File: src/rtl/siso_lane_reader_if.sv
// Handshake-free bus between the SISO lane outputs / Johnson8 decoder and the lane reader.
interface siso_lane_reader_if #(
   parameter int unsigned ERR_W = 8
);
   logic [7:0]       phase;
   logic [3:0]       lane;
   logic             check_en;
   logic             ref_bit;
   logic             clr_err;
   logic             d_out;
   logic             d_stb;
   logic             locked;
   logic             phase_err;
   logic [ERR_W-1:0] err_cnt;

   modport master (
      output phase, lane, check_en, ref_bit, clr_err,
      input  d_out, d_stb, locked, phase_err, err_cnt
   );

   modport slave (
      input  phase, lane, check_en, ref_bit, clr_err,
      output d_out, d_stb, locked, phase_err, err_cnt
   );
endinterface

File: src/rtl/siso_lane_reader.sv
// Read side of the 4-lane latch SISO: tracks the Johnson8 phase, deserialises the lanes
// into one bit stream (lane0..3 per frame) and counts mismatches against a reference bit.
module siso_lane_reader #(
   parameter int unsigned SAMPLE_OFS  = 1,
   parameter int unsigned LOCK_FRAMES = 2,
   parameter int unsigned ERR_W       = 8
) (
   input  logic              clk_i,
   input  logic              rst_i,
   siso_lane_reader_if.slave bus
);

   localparam int unsigned NUM_LANES = 4;
   localparam int unsigned PH_W      = 8;

   localparam logic [1:0] ST_UNLOCKED = 2'd0;
   localparam logic [1:0] ST_ACQUIRE  = 2'd1;
   localparam logic [1:0] ST_LOCKED   = 2'd2;

   localparam logic [3:0]       LAST_FRAME = 4'(LOCK_FRAMES - 1);
   localparam logic [ERR_W-1:0] ERR_MAX    = '1;
   localparam logic [ERR_W-1:0] ERR_ONE    = ERR_W'(1);

   logic [1:0]           state_q, state_d;
   logic [3:0]           frame_cnt_q, frame_cnt_d;
   logic [PH_W-1:0]      phase_q;
   logic                 d_out_q, d_out_d;
   logic                 d_stb_q, d_stb_d;
   logic                 phase_err_q, phase_err_d;
   logic [ERR_W-1:0]     err_cnt_q, err_cnt_d;

   logic [PH_W-1:0]      phase_next;
   logic                 phase_onehot;
   logic                 phase_ok;
   logic [NUM_LANES-1:0] lane_sel;
   logic                 sample_en;
   logic                 sample_bit;
   logic                 mismatch;

   // Sequence continuity is only enforced once tracking has started.
   assign phase_next   = {phase_q[PH_W-2:0], phase_q[PH_W-1]};
   assign phase_onehot = $onehot(bus.phase);
   assign phase_ok     = phase_onehot &&
                         ((state_q == ST_UNLOCKED) || (bus.phase == phase_next));

   for (genvar k = 0; k < NUM_LANES; k++) begin : g_lane
      localparam int unsigned SEL = (2 * k + SAMPLE_OFS) % PH_W;
      assign lane_sel[k] = bus.phase[SEL];
   end

   assign sample_en  = (state_q == ST_LOCKED) && phase_ok && (|lane_sel);
   assign sample_bit = |(lane_sel & bus.lane);

   always_comb begin
      state_d     = state_q;
      frame_cnt_d = frame_cnt_q;
      phase_err_d = 1'b0;
      case (state_q)
         ST_UNLOCKED: begin
            if (bus.phase == 8'h01) begin
               state_d     = ST_ACQUIRE;
               frame_cnt_d = 4'd0;
            end
         end
         ST_ACQUIRE: begin
            if (!phase_ok) begin
               state_d     = ST_UNLOCKED;
               phase_err_d = 1'b1;
            end else if (bus.phase[PH_W-1]) begin
               frame_cnt_d = frame_cnt_q + 4'd1;
               if (frame_cnt_q == LAST_FRAME) begin
                  state_d = ST_LOCKED;
               end
            end
         end
         ST_LOCKED: begin
            if (!phase_ok) begin
               state_d     = ST_UNLOCKED;
               phase_err_d = 1'b1;
            end
         end
         default: begin
            state_d = ST_UNLOCKED;
         end
      endcase
   end

   always_comb begin
      d_stb_d = sample_en;
      d_out_d = d_out_q;
      if (sample_en) begin
         d_out_d = sample_bit;
      end
   end

   // The checker looks at the strobe currently on the outputs, so REF_BIT is aligned to D_STB.
   assign mismatch = d_stb_q && bus.check_en && (d_out_q != bus.ref_bit);

   always_comb begin
      err_cnt_d = err_cnt_q;
      if (bus.clr_err) begin
         err_cnt_d = '0;
      end else if (mismatch && (err_cnt_q != ERR_MAX)) begin
         err_cnt_d = err_cnt_q + ERR_ONE;
      end
   end

   always_ff @(posedge clk_i) begin
      if (rst_i) begin
         state_q     <= ST_UNLOCKED;
         frame_cnt_q <= 4'd0;
         phase_q     <= '0;
         d_out_q     <= 1'b0;
         d_stb_q     <= 1'b0;
         phase_err_q <= 1'b0;
         err_cnt_q   <= '0;
      end else begin
         state_q     <= state_d;
         frame_cnt_q <= frame_cnt_d;
         phase_q     <= bus.phase;
         d_out_q     <= d_out_d;
         d_stb_q     <= d_stb_d;
         phase_err_q <= phase_err_d;
         err_cnt_q   <= err_cnt_d;
      end
   end

   assign bus.d_out     = d_out_q;
   assign bus.d_stb     = d_stb_q;
   assign bus.locked    = (state_q == ST_LOCKED);
   assign bus.phase_err = phase_err_q;
   assign bus.err_cnt   = err_cnt_q;

endmodule

File: src/flat_wrapper.sv
// flat-port wrapper written by rule: the top's interface ports become plain ports
module siso_lane_reader_flat 
#(
   parameter int unsigned SAMPLE_OFS  = 1,
   parameter int unsigned LOCK_FRAMES = 2,
   parameter int unsigned ERR_W       = 8
)
  (clk_i, rst_i, bus_phase, bus_lane, bus_check_en, bus_ref_bit, bus_clr_err, bus_d_out, bus_d_stb, bus_locked, bus_phase_err, bus_err_cnt);
  siso_lane_reader_if #(.ERR_W(ERR_W)) bus_i ();
  input  logic clk_i;
  input  logic rst_i;
  input wire logic [$bits(bus_i.phase)-1:0] bus_phase;
  input wire logic [$bits(bus_i.lane)-1:0] bus_lane;
  input wire logic [$bits(bus_i.check_en)-1:0] bus_check_en;
  input wire logic [$bits(bus_i.ref_bit)-1:0] bus_ref_bit;
  input wire logic [$bits(bus_i.clr_err)-1:0] bus_clr_err;
  output wire logic [$bits(bus_i.d_out)-1:0] bus_d_out;
  output wire logic [$bits(bus_i.d_stb)-1:0] bus_d_stb;
  output wire logic [$bits(bus_i.locked)-1:0] bus_locked;
  output wire logic [$bits(bus_i.phase_err)-1:0] bus_phase_err;
  output wire logic [$bits(bus_i.err_cnt)-1:0] bus_err_cnt;
  assign bus_i.phase = bus_phase;
  assign bus_i.lane = bus_lane;
  assign bus_i.check_en = bus_check_en;
  assign bus_i.ref_bit = bus_ref_bit;
  assign bus_i.clr_err = bus_clr_err;
  assign bus_d_out = bus_i.d_out;
  assign bus_d_stb = bus_i.d_stb;
  assign bus_locked = bus_i.locked;
  assign bus_phase_err = bus_i.phase_err;
  assign bus_err_cnt = bus_i.err_cnt;
  siso_lane_reader #(.SAMPLE_OFS(SAMPLE_OFS), .LOCK_FRAMES(LOCK_FRAMES), .ERR_W(ERR_W)) u_core (.clk_i(clk_i), .rst_i(rst_i), .bus(bus_i));
endmodule
File: config.mk
export PLATFORM = asap7
export DESIGN_NAME = siso_lane_reader_flat
export DESIGN_NICKNAME = d
export VERILOG_FILES = /design/src/rtl/siso_lane_reader_if.sv /design/src/rtl/siso_lane_reader.sv /design/src/flat_wrapper.sv
export SDC_FILE = /design/constraint.sdc
export NUM_CORES = 1
export LEC_CHECK = 0
export BUFFER_PORTS_ARGS = -buffer_cell BUFx4_ASAP7_75t_R
export CAP_MARGIN = 20
export CORE_ASPECT_RATIO = 0.9
export CORE_MARGIN = 1.5
export CORE_UTILIZATION = 45
export CORNER = TC
export CTS_BUF_LIST = BUFx8_ASAP7_75t_R BUFx16f_ASAP7_75t_R
export DETAILED_ROUTE_END_ITERATION = 7
export GPL_TIMING_DRIVEN = 0
export MAX_ROUTING_LAYER = M5
export PLACE_DENSITY = 0.68
export SETUP_SLACK_MARGIN = 10.0
export SYNTH_ARGS = -nofsm -noshare
export SYNTH_HDL_FRONTEND = slang
export SYNTH_SLANG_ARGS = --single-unit
File: constraint.sdc
# times in ps, capacitances in fF
create_clock -name clk_i -period 290 [get_ports clk_i]
set_clock_uncertainty 10 [all_clocks]
set_input_delay 0 -clock clk_i [delete_from_list [all_inputs] [get_ports clk_i]]
set_output_delay 0 -clock clk_i [all_outputs]
set_load 1 [all_outputs]
File: asap7_excerpts/config.mk
# Excerpt of asap7/config.mk
# The design's config.mk overrides what is set with ?=.
export DONT_USE_CELLS          = *x1p*_ASAP7* *xp*_ASAP7*
export DONT_USE_CELLS          += SDF* ICG*
export PLACE_DENSITY ?= 0.60
export MIN_ROUTING_LAYER       ?= M2
export MIN_CLK_ROUTING_LAYER   ?= M4
export MAX_ROUTING_LAYER       ?= M7
File: asap7_excerpts/tech.lef
# Excerpt of asap7/lef/asap7_tech_1x_201209.lef
LAYER M2
  TYPE ROUTING ;
  DIRECTION HORIZONTAL ;
  WIDTH 0.018 ;
  PITCH 0.045 0.036 ;
END M2
LAYER M3
  TYPE ROUTING ;
  DIRECTION VERTICAL ;
  PITCH 0.036 ;
  WIDTH 0.018 ;
END M3
LAYER M4
  TYPE ROUTING ;
  DIRECTION HORIZONTAL ;
  PITCH 0.048 ;
  WIDTH 0.024 ;
END M4
LAYER M5
  TYPE ROUTING ;
  DIRECTION VERTICAL ;
  PITCH 0.048 ;
  WIDTH 0.024 ;
END M5
LAYER M6
  TYPE ROUTING ;
  DIRECTION HORIZONTAL ;
  PITCH 0.064 ;
  WIDTH 0.032 ;
END M6
LAYER M7
  TYPE ROUTING ;
  DIRECTION VERTICAL ;
  PITCH 0.064 ;
  WIDTH 0.032 ;
  TYPE ROUTING ;
  DIRECTION VERTICAL ;
END M7
# Excerpt of asap7/lef/asap7sc7p5t_28_R_1x_220121a.lef
SITE asap7sc7p5t
  CLASS CORE ;
  SIZE 0.054 BY 0.270 ;
END asap7sc7p5t
File: asap7_excerpts/setRC.tcl
# Excerpt of asap7/setRC.tcl
# Resistance in kohm and capacitance in fF, per um of wire. Final timing uses extracted values instead.
set_layer_rc -layer M2 -resistance 4.62311E-02 -capacitance 1.84542E-01
set_layer_rc -layer M3 -resistance 3.63251E-02 -capacitance 1.53955E-01
set_layer_rc -layer M4 -resistance 2.03083E-02 -capacitance 1.89434E-01
set_layer_rc -layer M5 -resistance 1.93005E-02 -capacitance 1.71593E-01
set_layer_rc -layer M6 -resistance 1.18619E-02 -capacitance 1.76146E-01
set_layer_rc -layer M7 -resistance 1.25311E-02 -capacitance 1.47030E-01
set_wire_rc -signal -resistance 3.23151E-02 -capacitance 1.73323E-01
set_wire_rc -clock -resistance 5.13971E-02 -capacitance 1.44549E-01
File: asap7_excerpts/cells.lib
/* Excerpt of the cell library that the flow read, with its values unchanged. It holds, for a
   selection of cell families, the type with the most instances after synthesis (run 1). It also
   covers part of the worst setup path after synthesis (run 1). Some of that path's arcs have their
   delay table, in full. Where several tables fit an arc's edges, the slowest sets its delay; tables
   that set no delay on this path are left out. The other tables are samples, cut to their first
   index points. Units and nominal conditions, the same in each file, are given once. Other cells,
   attributes and tables are omitted. */
/* asap7/lib/NLDM/asap7sc7p5t_INVBUF_RVT_TT_nldm_220122.lib.gz */
library (asap7sc7p5t_INVBUF_RVT_TT_nldm_211120) {
  delay_model : table_lookup;
  capacitive_load_unit (1,ff);
  leakage_power_unit : "1pW";
  time_unit : "1ps";
  voltage_unit : "1V";
  nom_temperature : 25;
  nom_voltage : 0.7;
  operating_conditions (PVT_0P7V_25C) {
    process : 1;
    temperature : 25;
    voltage : 0.7;
  }
  cell (INVx1_ASAP7_75t_R) {
    area : 0.04374;
    leakage_power () {
      value : 51.1588;
    }
    pin (Y) {
      direction : output;
      function : "!A";
    }
    pin (A) {
      direction : input;
      capacitance : 0.619928;
      rise_capacitance : 0.619928;
      fall_capacitance : 0.619647;
    }
  }
}
/* asap7/lib/NLDM/asap7sc7p5t_SEQ_RVT_TT_nldm_220123.lib */
library (asap7sc7p5t_SEQ_RVT_TT_nldm_220123) {
  lu_table_template (delay_template_7x7) {
    variable_1 : input_net_transition;
    variable_2 : total_output_net_capacitance;
  }
  power_lut_template (passive_power_template_7x1) {
    variable_1 : input_transition_time;
  }
  cell (DFFHQNx1_ASAP7_75t_R) {
    area : 0.2916;
    leakage_power () {
      value : 229.737;
    }
    pin (QN) {
      direction : output;
      function : "IQN";
      timing () {
        related_pin : "CLK";
        timing_sense : non_unate;
        timing_type : rising_edge;
        cell_rise (delay_template_7x7) {
          index_1 ("5, 10, 20, 40, 80, 160, 320");
          index_2 ("0.72, 1.44, 2.88, 5.76, 11.52, 23.04, 46.08");
          values ( \
            "46.8856, 51.7585, 59.6949, 73.0025, 96.6372, 142.289, 233.065", \
            "48.6113, 53.4897, 61.4278, 74.7336, 98.3684, 144.016, 234.801", \
            "51.8696, 56.7494, 64.6866, 77.9935, 101.628, 147.28, 238.056", \
            "57.2704, 62.1524, 70.0953, 83.3979, 107.046, 152.682, 243.462", \
            "64.7174, 69.5804, 77.5282, 90.8352, 114.478, 160.117, 250.894", \
            "74.8327, 79.7006, 87.6505, 100.964, 124.6, 170.263, 261.046", \
            "88.0252, 92.9301, 100.866, 114.184, 137.832, 183.475, 274.383" \
          );
        }
      }
    }
    pin (CLK) {
      direction : input;
      capacitance : 0.474736;
      rise_capacitance : 0.474467;
      fall_capacitance : 0.474736;
      internal_power () {
        when : "(!D * !QN)";
        fall_power (passive_power_template_7x1) {
          index_1 ("5, 10, 20");
          values ( \
            "0.573837, 0.570405, 0.564506" \
          );
        }
      }
    }
    pin (D) {
      direction : input;
      capacitance : 0.558822;
      rise_capacitance : 0.558822;
      fall_capacitance : 0.555706;
    }
    ff (IQN,IQNN) {
      clocked_on : "CLK";
      next_state : "!D";
    }
  }
}
/* asap7/lib/NLDM/asap7sc7p5t_SIMPLE_RVT_TT_nldm_211120.lib.gz */
library (asap7sc7p5t_SIMPLE_RVT_TT_nldm_211120) {
  lu_table_template (delay_template_7x7_x1) {
    variable_1 : input_net_transition;
    variable_2 : total_output_net_capacitance;
  }
  power_lut_template (power_template_7x7_x1) {
    variable_1 : input_transition_time;
    variable_2 : total_output_net_capacitance;
  }
  cell (AND2x2_ASAP7_75t_R) {
    area : 0.08748;
    leakage_power () {
      value : 149.786;
    }
    pin (Y) {
      direction : output;
      function : "(A * B)";
      internal_power () {
        related_pin : "B";
        rise_power (power_template_7x7_x1) {
          index_1 ("5, 10");
          index_2 ("1.44, 2.88");
          values ( \
            "0.175097, 0.183024", \
            "0.171715, 0.179555" \
          );
        }
      }
    }
    pin (A) {
      direction : input;
      capacitance : 0.483326;
      rise_capacitance : 0.483326;
      fall_capacitance : 0.470103;
    }
    pin (B) {
      direction : input;
      capacitance : 0.526322;
      rise_capacitance : 0.526025;
      fall_capacitance : 0.526322;
    }
  }
  cell (XNOR2x2_ASAP7_75t_R) {
    area : 0.16038;
    pin (Y) {
      direction : output;
      function : "(A * B) + (!A * !B)";
      timing () {
        related_pin : "A";
        timing_sense : negative_unate;
        timing_type : combinational;
        when : "!B";
        cell_fall (delay_template_7x7_x1) {
          index_1 ("5, 10, 20, 40, 80, 160, 320");
          index_2 ("1.44, 2.88, 5.76, 11.52, 23.04, 46.08, 92.16");
          values ( \
            "33.7579, 37.3899, 43.3129, 53.5728, 72.7378, 110.312, 185.249", \
            "35.4331, 39.0641, 44.9863, 55.2455, 74.4097, 111.992, 186.924", \
            "38.5392, 42.1549, 48.0828, 58.3498, 77.499, 115.112, 190.009", \
            "43.2003, 46.8208, 52.7563, 63.0091, 82.1655, 119.729, 194.633", \
            "49.7252, 53.332, 59.2533, 69.5114, 88.6644, 126.248, 201.152", \
            "58.8622, 62.4794, 68.371, 78.6378, 97.7908, 135.354, 210.265", \
            "71.2935, 74.9309, 80.8722, 91.1712, 110.349, 147.915, 223.079" \
          );
        }
      }
    }
    pin (A) {
      direction : input;
      capacitance : 0.972655;
      rise_capacitance : 0.968393;
      fall_capacitance : 0.972655;
    }
    pin (B) {
      direction : input;
      capacitance : 0.940348;
      rise_capacitance : 0.940348;
      fall_capacitance : 0.83577;
    }
  }
}
# [Use of the excerpt's cells after synthesis (run 1)]
[synth_cells_by_type] cell_type="DFFHQNx1" n=25 total_area_um2=7.290
[synth_cells_by_type] cell_type="AND2x2" n=24 total_area_um2=2.100
[synth_cells_by_type] cell_type="INVx1" n=23 total_area_um2=1.006
[synth_cells_by_type] cell_type="XNOR2x2" n=16 total_area_um2=2.566
[synth_cells_by_type] cell_type="other types (24)" n=72 total_area_um2=7.873
[synth_cells_by_type] cell_type="all cells" n=160 total_area_um2=20.835

# [Cell delays on the worst setup path before layout (run 1)]
# OpenSTA, ideal clock, no wires.
[synth_launch] path_kind="register -> register" launch_clock_arrival_ps=0.0
[synth_path_arcs] cell_type="DFFHQNx1" arc="CLK to QN" edge_in_out="rise to rise" input_transition_ps=0.0 output_load_fF=0.97 arc_delay_ps=46.8
[synth_path_arcs] cell_type="XNOR2x2" arc="A to Y" edge_in_out="rise to fall" input_transition_ps=20.3 output_load_fF=0.57 arc_delay_ps=36.4
[synth_path_arcs] cell_type="OR4x1" arc="D to Y" edge_in_out="fall to fall" input_transition_ps=9.1 output_load_fF=1.10 arc_delay_ps=39.6
[synth_path_arcs] cell_type="OAI21x1" arc="A1 to Y" edge_in_out="fall to rise" input_transition_ps=16.7 output_load_fF=5.81 arc_delay_ps=34.0
[synth_path_arcs] cell_type="AND5x1" arc="C to Y" edge_in_out="rise to rise" input_transition_ps=57.0 output_load_fF=0.48 arc_delay_ps=46.7
[synth_path_arcs] cell_type="AO221x1" arc="C to Y" edge_in_out="rise to rise" input_transition_ps=15.3 output_load_fF=0.56 arc_delay_ps=20.6
[synth_path_end] t_arrival_ps=224.2 required_time_ps=259.6 path_slack_ps=35.4

==> metrics.txt, run 1 <==
outcome completed; worst r2r path cells 5; combinational share of power 0.164; Setup TNS Final 0 ps; number of I/O pins 29; Row Count 23; Async S/R FF share, synth 0; area share of the largest cell type after synthesis 0.3499; Max Cap Viol 0; post-DP HPWL 317.7 um; postcts setup bufs 0; HP Start bus_phase[4]; Synth Register Bits 25; Antenna diodes 0; wire per inst 1.626 um; reg-to-reg setup timing slack 22 ps; layout cell share with drive strength beyond 1 0.5213; initial drt markers 11; Seq. cell area 7.290 um^2; final setup margin 21.82 ps; GP Congestion 0.5358; first-pass GRT wire length 679 um; Worst Hold Path EP u_core.phase_q[4]; dpl cells 233; Crit Path Max Fanout 6; Final nets 229; Synth Net Count 177; Syn Inst Count 160; syn avg cell area 0.1302 um^2; share of power burned in registers 0.501; Worst R2R Start u_core.state_q[1]; Sw Pwr 46.86 uW; initial core utilization 0.4707; PwrDens 7668 nW/um^2; drt drc 0; clk slew on worst S/H paths 18 ps; Fin. Hold Viols 0; RSZ-0062 raised after global routing false; Area Overhead vs Synth 29.46%; wl on M2 171 um; Filler Cell Count 233; post-synthesis cell type count 28; CTS root buf BUFx8; Place WS 21.69 ps; hold crit path type in -> reg; area of the multi-input gates 12.25 um^2; post-DR vias/cell 6.097; vias 1567; Seq/Total Area, Yosys 0.3499; Post-synth top flop DFFHQNx1; CTS buffer count 3; Clock power frac 0.334; largest net degree at the start of global routing 15; Leakage 0.02571 uW; critical path startpoint category flop; sw frac 0.2265; WP data arrival 302 ps; Routed Antenna Nets 0; M4 wire len 42 um; internal cell power 159.9 uW; htree depth 1; Core Box Area 44.26 um^2; Routed WL 418 um; fin crit period 268.2 ps; Yosys top cell by area DFFHQNx1; vias in the first global route 1489; Die Ht 9.455 um; Final Non-Filler Cells 257; M3 routed WL 196 um; # port buffers 27; clk sink count 25; clock latency on the worst-skew pair 46 ps; Horiz. Die Dim 10.17 um; die area 96.18 um^2; GR Overflow Total 0; GRT Total Usage 0.07162; Final Setup Violations 0; post-cts sizing count 0; max-slew violations 0; Area contributors post-synth DFFHQNx1, XNOR2x2, AND2x2, INVx1, AND3x1; Max Buffers Root-to-Sink 2; Hold Crit Depth 4; period utilization 0.9248; Worst Max-Slew Pin Slew 74.51 ps; CP Class reg -> reg; CTS tree built; Max Fclk 3729 MHz; Crit. End Element flop; Relative slew margins 0.7671; warning count from the yosys run 1; CP required 323 ps; Post-Syn Area 20.84 um^2; maximum VDD drop 3.595 mV; drt pass-1 iters 2; reg2reg end u_core.frame_cnt_q[1]
-- stage by stage --
| stage | hold WS [ps] | cell area (um^2) | total power (uW) | utilization |
|---|---|---|---|---|
| detailed placement | 19.30 | 24.93 | 136.8 | 0.5632 |
| floorplan | -2.968 | 20.83 | 127.0 | - |
| finish | 11.02 | 26.97 | 206.8 | 0.6094 |
| global route | 11.11 | 26.97 | 211.4 | 0.6094 |
| CTS | 10.28 | 26.97 | 207.8 | 0.6094 |
| global placement | 18.46 | 24.93 | 136.3 | 0.5632 |
-- cells by family (layout without fill, tap and decap cells) --
kind of cell / Yosys count / after routing / synth area share
buf+inv: 26 / 77 / 0.06228
xor+xnor: 18 / 18 / 0.1386
flops: 25 / 25 / 0.3499
simple gates: 63 / 63 / 0.2820
compound gates: 28 / 28 / 0.1672
-- power groups by stage --
stage / registers (uW) / logic, uW / clock network [uW]
finish: 104 / 34.0 / 69.1
global route: 104 / 35.4 / 72.3
CTS: 104 / 33.9 / 70.1
detailed placement: 107 / 29.4 / 0
global placement: 107 / 29.0 / 0
floorplan: 107 / 19.7 / 0
-- sequential cells by signal (all words and copies together) (netlist names) --
| register | flops |
|---|---|
| u_core.bus.d_stb | 1 |
| u_core.phase_q | 8 |
| u_core.bus.phase_err | 1 |
| u_core.frame_cnt_q | 4 |
| u_core.state_q | 2 |
| u_core.bus.d_out | 1 |
| u_core.bus.err_cnt | 8 |
-- repair_timing --
item | 4_1_cts | 5_1_grt
endpoints found under the setup margin | 0 | 0
hold buffers | 20 | 0
hold endpoints to repair | 16 | 0
-- worst max-delay path by stage --
stage                                  endpoint               from  slack (ps)
after floorplan           u_core.frame_cnt_q[0]  u_core.phase_q[0]          35
after detailed placement  u_core.frame_cnt_q[3]  u_core.phase_q[3]          22
after global placement    u_core.frame_cnt_q[3]  u_core.phase_q[7]          25
final                     u_core.frame_cnt_q[1]  u_core.state_q[1]          22
after CTS                 u_core.frame_cnt_q[1]  u_core.state_q[1]          24
after global routing      u_core.frame_cnt_q[1]  u_core.state_q[1]          16
-- cells in the final DEF (no fill, tap or decap), types with 2 or more instances in the layout --
cell,n
AND2x2,24
DFFHQNx1,25
BUFx8,3
XNOR2x2,16
NOR2x1,2
NAND2x1,7
OA211x2,6
BUFx4,27
AND4x1,6
AND3x1,10
OR5x1,2
AND5x1,3
AOI22x1,2
XOR2x2,2
OAI21x1,2
AO22x1,2
OR3x1,3
OA21x2,6
AO21x1,2
BUFx2,22
INVx1,23
OR4x1,4
AO221x1,4
-- metal layers --
layer	track usage	share of wire	vias up
M5	0.01148	0.019	0
M1	-	-	654
M7	-	0	-
M4	0.02668	0.10	10
M6	-	0	0
M3	0.1082	0.47	83
M2	0.1209	0.41	820
-- synthesized netlist by cell type, types with 2 or more instances --
library cell / number
AO221x1: 4
NOR2x1: 2
XNOR2x2: 16
INVx1: 23
AOI22x1: 2
OAI21x1: 2
NAND2x1: 7
OR5x1: 2
BUFx2: 2
AO21x1: 2
OR3x1: 3
OR4x1: 4
XOR2x2: 2
OA21x2: 6
AND3x1: 10
AND5x1: 3
AO22x1: 2
DFFHQNx1: 25
AND2x2: 24
AND4x1: 6
OA211x2: 6
-- layout make-up --
class / count / area share
plain buffers: 3 / 0.01081
well taps: 46 / 0.04973
clock buffers: 3 / 0.01946
repair buffers: 47 / 0.1562
clock inverters: 1 / 0.002162
inverters: 23 / 0.03730
multi-input cells: 109 / 0.4541
flip-flops and latches: 25 / 0.2703
-- worst max-delay path, stage by stage (launching register included) --
cell and delay, ps:
DFFHQNx1 73, NAND2x1 21, OR5x1 57, OA211x2 48, AO21x1 25, AO221x1 30
(Power assumes the default switching activity.)
==> run 2: changes to the inputs <==
--- a/config.mk
+++ b/config.mk
@@ -7,15 +7,17 @@
 export LEC_CHECK = 0
 export BUFFER_PORTS_ARGS = -buffer_cell BUFx4_ASAP7_75t_R
 export CAP_MARGIN = 20
+export CELL_PAD_IN_SITES_DETAIL_PLACEMENT = 1
+export CELL_PAD_IN_SITES_GLOBAL_PLACEMENT = 1
 export CORE_ASPECT_RATIO = 0.9
 export CORE_MARGIN = 1.5
-export CORE_UTILIZATION = 45
+export CORE_UTILIZATION = 44
 export CORNER = TC
 export CTS_BUF_LIST = BUFx8_ASAP7_75t_R BUFx16f_ASAP7_75t_R
 export DETAILED_ROUTE_END_ITERATION = 7
 export GPL_TIMING_DRIVEN = 0
 export MAX_ROUTING_LAYER = M5
-export PLACE_DENSITY = 0.68
+export PLACE_DENSITY_LB_ADDON = 0.1
 export SETUP_SLACK_MARGIN = 10.0
 export SYNTH_ARGS = -nofsm -noshare
 export SYNTH_HDL_FRONTEND = slang
==> metrics.txt, run 2 (same netlist as run 1, synthesis figures left out) <==
hold crit path type in -> reg; PwrDens 8495 nW/um^2 (+11%); Crit Path Max Fanout 6 (unchanged); Core Box Area 44.94 um^2 (+1.5%); Max Cap Viol 0 (unchanged); most frequent cells in the layout BUFx4, DFFHQNx1, AND2x2; Die Ht 9.528 um (+0.77%); Top delay family on crit path compound AO/OA/AOI/OAI gates; Crit. End Element flop; RSZ-0062 raised after global routing false; final setup margin 21.57 ps (-0.2434 ps); wire per inst 1.825 um (+12%); fin crit period 268.4 ps (+0.2434 ps); GP Congestion 0.5608 (+4.7%); die area 97.69 um^2 (+1.6%); GRT Total Usage 0.08140 (+0.009779); maximum VDD drop 3.496 mV (-2.8%); slowest CP cell DFFHQNx1; GR Overflow Total 0 (unchanged); Max Fclk 3725 MHz (about the same); Stages on worst setup path 5 (unchanged); reg-to-reg setup timing slack 22 ps (about the same); combinational share of power 0.148 (-0.016); share of power burned in registers 0.448 (-0.053); clock latency on the worst-skew pair 46 ps (about the same); most common cell after layout, fill and taps aside BUFx4; drt drc 0 (unchanged); number of I/O pins 29 (unchanged); vias in the first global route 1643 (+10%); Worst R2R Start u_core.state_q[1]; area of the multi-input gates 12.25 um^2 (unchanged); clk slew on worst S/H paths 18 ps (about the same); vias 1602 (+2.2%); Row Count 23 (unchanged); period utilization 0.9256 (about the same); wl on M2 200 um (+17%); clk sink count 25 (unchanged); Crit. Startpoint u_core.state_q[1]; Clock power frac 0.404 (+0.070); Setup TNS Final 0 ps (unchanged); post-DR vias/cell 6.233 (+2.2%); max-slew violations 0 (unchanged); Routed Antenna Nets 0 (unchanged); post-DP HPWL 348.3 um (+9.6%); WHS 11.14 ps (+0.1251 ps); CP Class reg -> reg; Area Overhead vs Synth 30.72%; Final nets 229 (unchanged); drt pass-1 iters 2 (unchanged); critical path startpoint category flop; CP required 322 ps (about the same); reg2reg end u_core.frame_cnt_q[2]; max incr delay on CP 73 ps (about the same); postcts setup bufs 0 (unchanged); Routed WL 469 um (+12%); sw frac 0.2120 (-0.01455); post-cts sizing count 0 (unchanged); CTS tree built; internal cell power 182.3 uW (+14%); PnR Total Power 231.4 uW (+12%); first-pass GRT wire length 769 um (+13%); Antenna diodes 0 (unchanged); Max Buffers Root-to-Sink 2 (unchanged); Place WS 19.23 ps (-2.460 ps); htree depth 1 (unchanged); Sw Pwr 49.05 uW (+4.7%); # port buffers 27 (unchanged); Seq. cell area 7.290 um^2 (unchanged); hold buffers post-CTS 20 (unchanged); outcome completed; CTS root buf BUFx8; worst r2r path cells 5 (unchanged); layout cell share with drive strength beyond 1 0.5213 (unchanged); Worst Max-Slew Pin Slew 70.99 ps (-3.524 ps); WP data arrival 301 ps (about the same); initial drt markers 36 (+25); Worst Path Buf+Inv 0 (unchanged); Filler Cell Count 343 (+47%); crit path to u_core.frame_cnt_q[2]; M3 routed WL 226 um (+15%); M4 wire len 27 um (-36%); largest net degree at the start of global routing 16 (+1); Horiz. Die Dim 10.25 um (+0.80%); Fin. Hold Viols 0 (unchanged); Final Setup Violations 0 (unchanged); CTS buffer count 3 (unchanged); CP Cell Sequence NAND2x1, OR5x1, OA211x2, AO21x1, AO221x1; Leakage 0.02617 uW (+1.8%); initial core utilization 0.4637 (-0.007028); Relative slew margins 0.7782 (+0.01101)
==> run 2: power groups by stage <==
stage | logic (uW) | registers, uW | clock network (uW)
global placement | 29.1 | 107 | 0
detailed placement | 29.6 | 107 | 0
floorplan | 19.7 | 107 | 0
global route | 35.8 | 104 | 97.6
finish | 34.3 | 104 | 93.4
CTS | 34.1 | 104 | 94.1
==> run 2: tightest hold or removal path, delay by kind of cell <==
kind            cells  cell delay (ps)
compound gates      1               35
buf+inv             2               34
simple gates        1               11
==> run 2: worst min path at each step <==
stage | start | to | depth (start not counted)
final | bus_clr_err | u_core.bus.err_cnt[6] | 4
after global routing | bus_phase[2] | u_core.phase_q[2] | 4
after CTS | bus_clr_err | u_core.bus.err_cnt[6] | 4
after detailed placement | bus_phase[7] | u_core.phase_q[7] | 2
after global placement | bus_phase[7] | u_core.phase_q[7] | 2
after floorplan | bus_phase[0] | u_core.phase_q[0] | 1
==> run 2: final cells by class <==
| cell class | instances | share of cell area |
|---|---|---|
| plain buffers | 3 | 0.01071 |
| clock buffers | 4 | 0.03105 |
| inverters | 23 | 0.03694 |
| multi-input cells | 109 | 0.4497 |
| flip-flops and latches | 25 | 0.2677 |
| well taps | 46 | 0.04925 |
| repair buffers | 47 | 0.1547 |
==> run 2: stage by stage <==
step                        util  cells  instance area (um^2)
after CTS                 0.6061    257                 27.24
after detailed placement  0.5548    233                 24.93
after global placement    0.5548    233                 24.93
after global routing      0.6061    257                 27.24
final                     0.6061    257                 27.24
after floorplan                -    160                 20.83
==> run 2: metal layers <==
layer  GRT usage  part of all wire  vias up
M3        0.1259              0.48       67
M6             -                 0        0
M1             -                 -      654
M5       0.01830             0.030        0
M7             -                 0        -
M4       0.01966             0.058       14
M2        0.1391              0.43      867
==> run 3: changes to the inputs <==
--- a/config.mk
+++ b/config.mk
@@ -9,7 +9,6 @@
 export CAP_MARGIN = 20
 export CELL_PAD_IN_SITES_DETAIL_PLACEMENT = 1
 export CELL_PAD_IN_SITES_GLOBAL_PLACEMENT = 1
-export CORE_ASPECT_RATIO = 0.9
 export CORE_MARGIN = 1.5
 export CORE_UTILIZATION = 44
 export CORNER = TC
==> metrics.txt, run 3 (same netlist as run 1, synthesis figures left out) <==
outcome completed; GRT Total Usage 0.07605 (-0.005350); Max Cap Viol 0 (unchanged); Design Area, Final 27.09 um^2 (-0.54%); htree depth 1 (unchanged); Final nets 229 (unchanged); maximum VDD drop 2.091 mV (-40%); Relative slew margins 0.7797 (+0.001574); wire per inst 1.751 um (-4.1%); post-cts sizing count 0 (unchanged); hold buffers post-CTS 20 (unchanged); drt pass-1 iters 2 (unchanged); Hold Crit Depth 4 (unchanged); Routed WL 457 um (-2.6%); PnR Total Power 207.2 uW (-10%); Crit Path Max Fanout 6 (unchanged); post-DR vias/cell 6.111 (-2.0%); Die Ht 9.881 um (+3.7%); Final Util 0.5852 (-0.02090); GR Overflow Total 0 (unchanged); CP required 323 ps (about the same); GP Congestion 0.6281 (+12%); clk slew on worst S/H paths 18 ps (about the same); CP Cell Sequence NAND2x1, OR5x1, OA211x2, AO21x1, AO221x1; most common cell after layout, fill and taps aside BUFx4; largest net degree at the start of global routing 15 (-1); # port buffers 27 (unchanged); period utilization 0.9284 (+0.002748); postcts setup bufs 0 (unchanged); Placed Area 25.05 um^2 (+0.47%); WP data arrival 303 ps (+2 ps); CP Class reg -> reg; Routed Antenna Nets 0 (unchanged); fin crit period 269.2 ps (+0.7968 ps); Antenna diodes 0 (unchanged); critical path startpoint category flop; Core Box Area 46.29 um^2 (+3.0%); clk sink count 25 (unchanged); Final Setup Violations 0 (unchanged); Leakage 0.02571 uW (-1.8%); vias in the first global route 1635 (-0.49%); slowest CP cell DFFHQNx1; Setup TNS Final 0 ps (unchanged); layout cell share with drive strength beyond 1 0.5213 (unchanged); Max Buffers Root-to-Sink 2 (unchanged); CTS buffer count 3 (unchanged); worst r2r path cells 5 (unchanged); WHS 9.542 ps (-1.602 ps); die area 97.63 um^2 (about the same); number of I/O pins 29 (unchanged); Worst Max-Slew Pin Slew 70.49 ps (-0.5037 ps); first-pass GRT wire length 748 um (-2.7%); PwrDens 7650 nW/um^2 (-10%); Crit. End Element flop; hold crit path type in -> reg; most frequent cells in the layout BUFx4, DFFHQNx1, AND2x2; initial drt markers 15 (-58%); CTS tree built; RSZ-0062 raised after global routing false; vias 1595 (-0.44%); max-slew violations 0 (unchanged); Fin. Hold Viols 0 (unchanged); Horiz. Die Dim 9.881 um (-3.6%); clock latency on the worst-skew pair 47 ps (about the same); initial core utilization 0.4501 (-0.01357); Max Fclk 3714 MHz (-0.30%); max incr delay on CP 73 ps (about the same); post-DP HPWL 351.9 um (+1.0%); Area Overhead vs Synth 30.02%; drt drc 0 (unchanged); Row Count 25 (+8.7%); CTS root buf BUFx8
run 3: cell count changes in the layout (fill, tap and decap cells not counted):
cell,change
INVx2,+1
BUFx16f,-1
run 3: final cells by class:
type / instances / area, um^2
plain buffers: 3 / 0.2916
repair buffers: 47 / 4.214
inverters: 23 / 1.006
clock inverters: 1 / 0.05832
well taps: 50 / 1.458
clock buffers: 3 / 0.5249
multi-input cells: 109 / 12.25
flip-flops and latches: 25 / 7.290
fillers: 348 / 19.20
run 3: per-layer routing:
metal / wire (um) / up-vias / global-route usage
M7: 0 / - / -
M6: 0 / 0 / -
M5: 29 / 0 / 0.02936
M4: 26 / 24 / 0.01315
M3: 227 / 69 / 0.1248
M2: 174 / 848 / 0.1157
M1: - / 654 / -
run 3: worst paths after layout:
kind,end,slack [ps],start
max,u_core.frame_cnt_q[2],21,u_core.state_q[1]
min,u_core.bus.err_cnt[2],10,rst_i
max reg2reg,u_core.frame_cnt_q[2],21,u_core.state_q[1]
min reg2reg,u_core.frame_cnt_q[3],69,u_core.frame_cnt_q[3]
run 3: stage by stage:
step	instances	setup slack, ps
floorplan	160	35.44
global placement	237	24.58
detailed placement	237	22.64
CTS	261	20.49
global route	261	10.78
finish	261	20.78
run 3: where the power goes:
group | internal (uW) | switching [uW] | leakage, uW
registers | 103 | 0.767 | 0.00554
clock network | 36.3 | 32.8 | 0.000767
logic | 20.6 | 13.7 | 0.0194
total | 160 | 47.3 | 0.0257
run 3: critical path, delay by kind of cell (launching register included):
kind	cells	cell delay [ps]
AO/OA/AOI/OAI	3	103
AND/OR/NAND/NOR	2	79
flip-flops	1	73
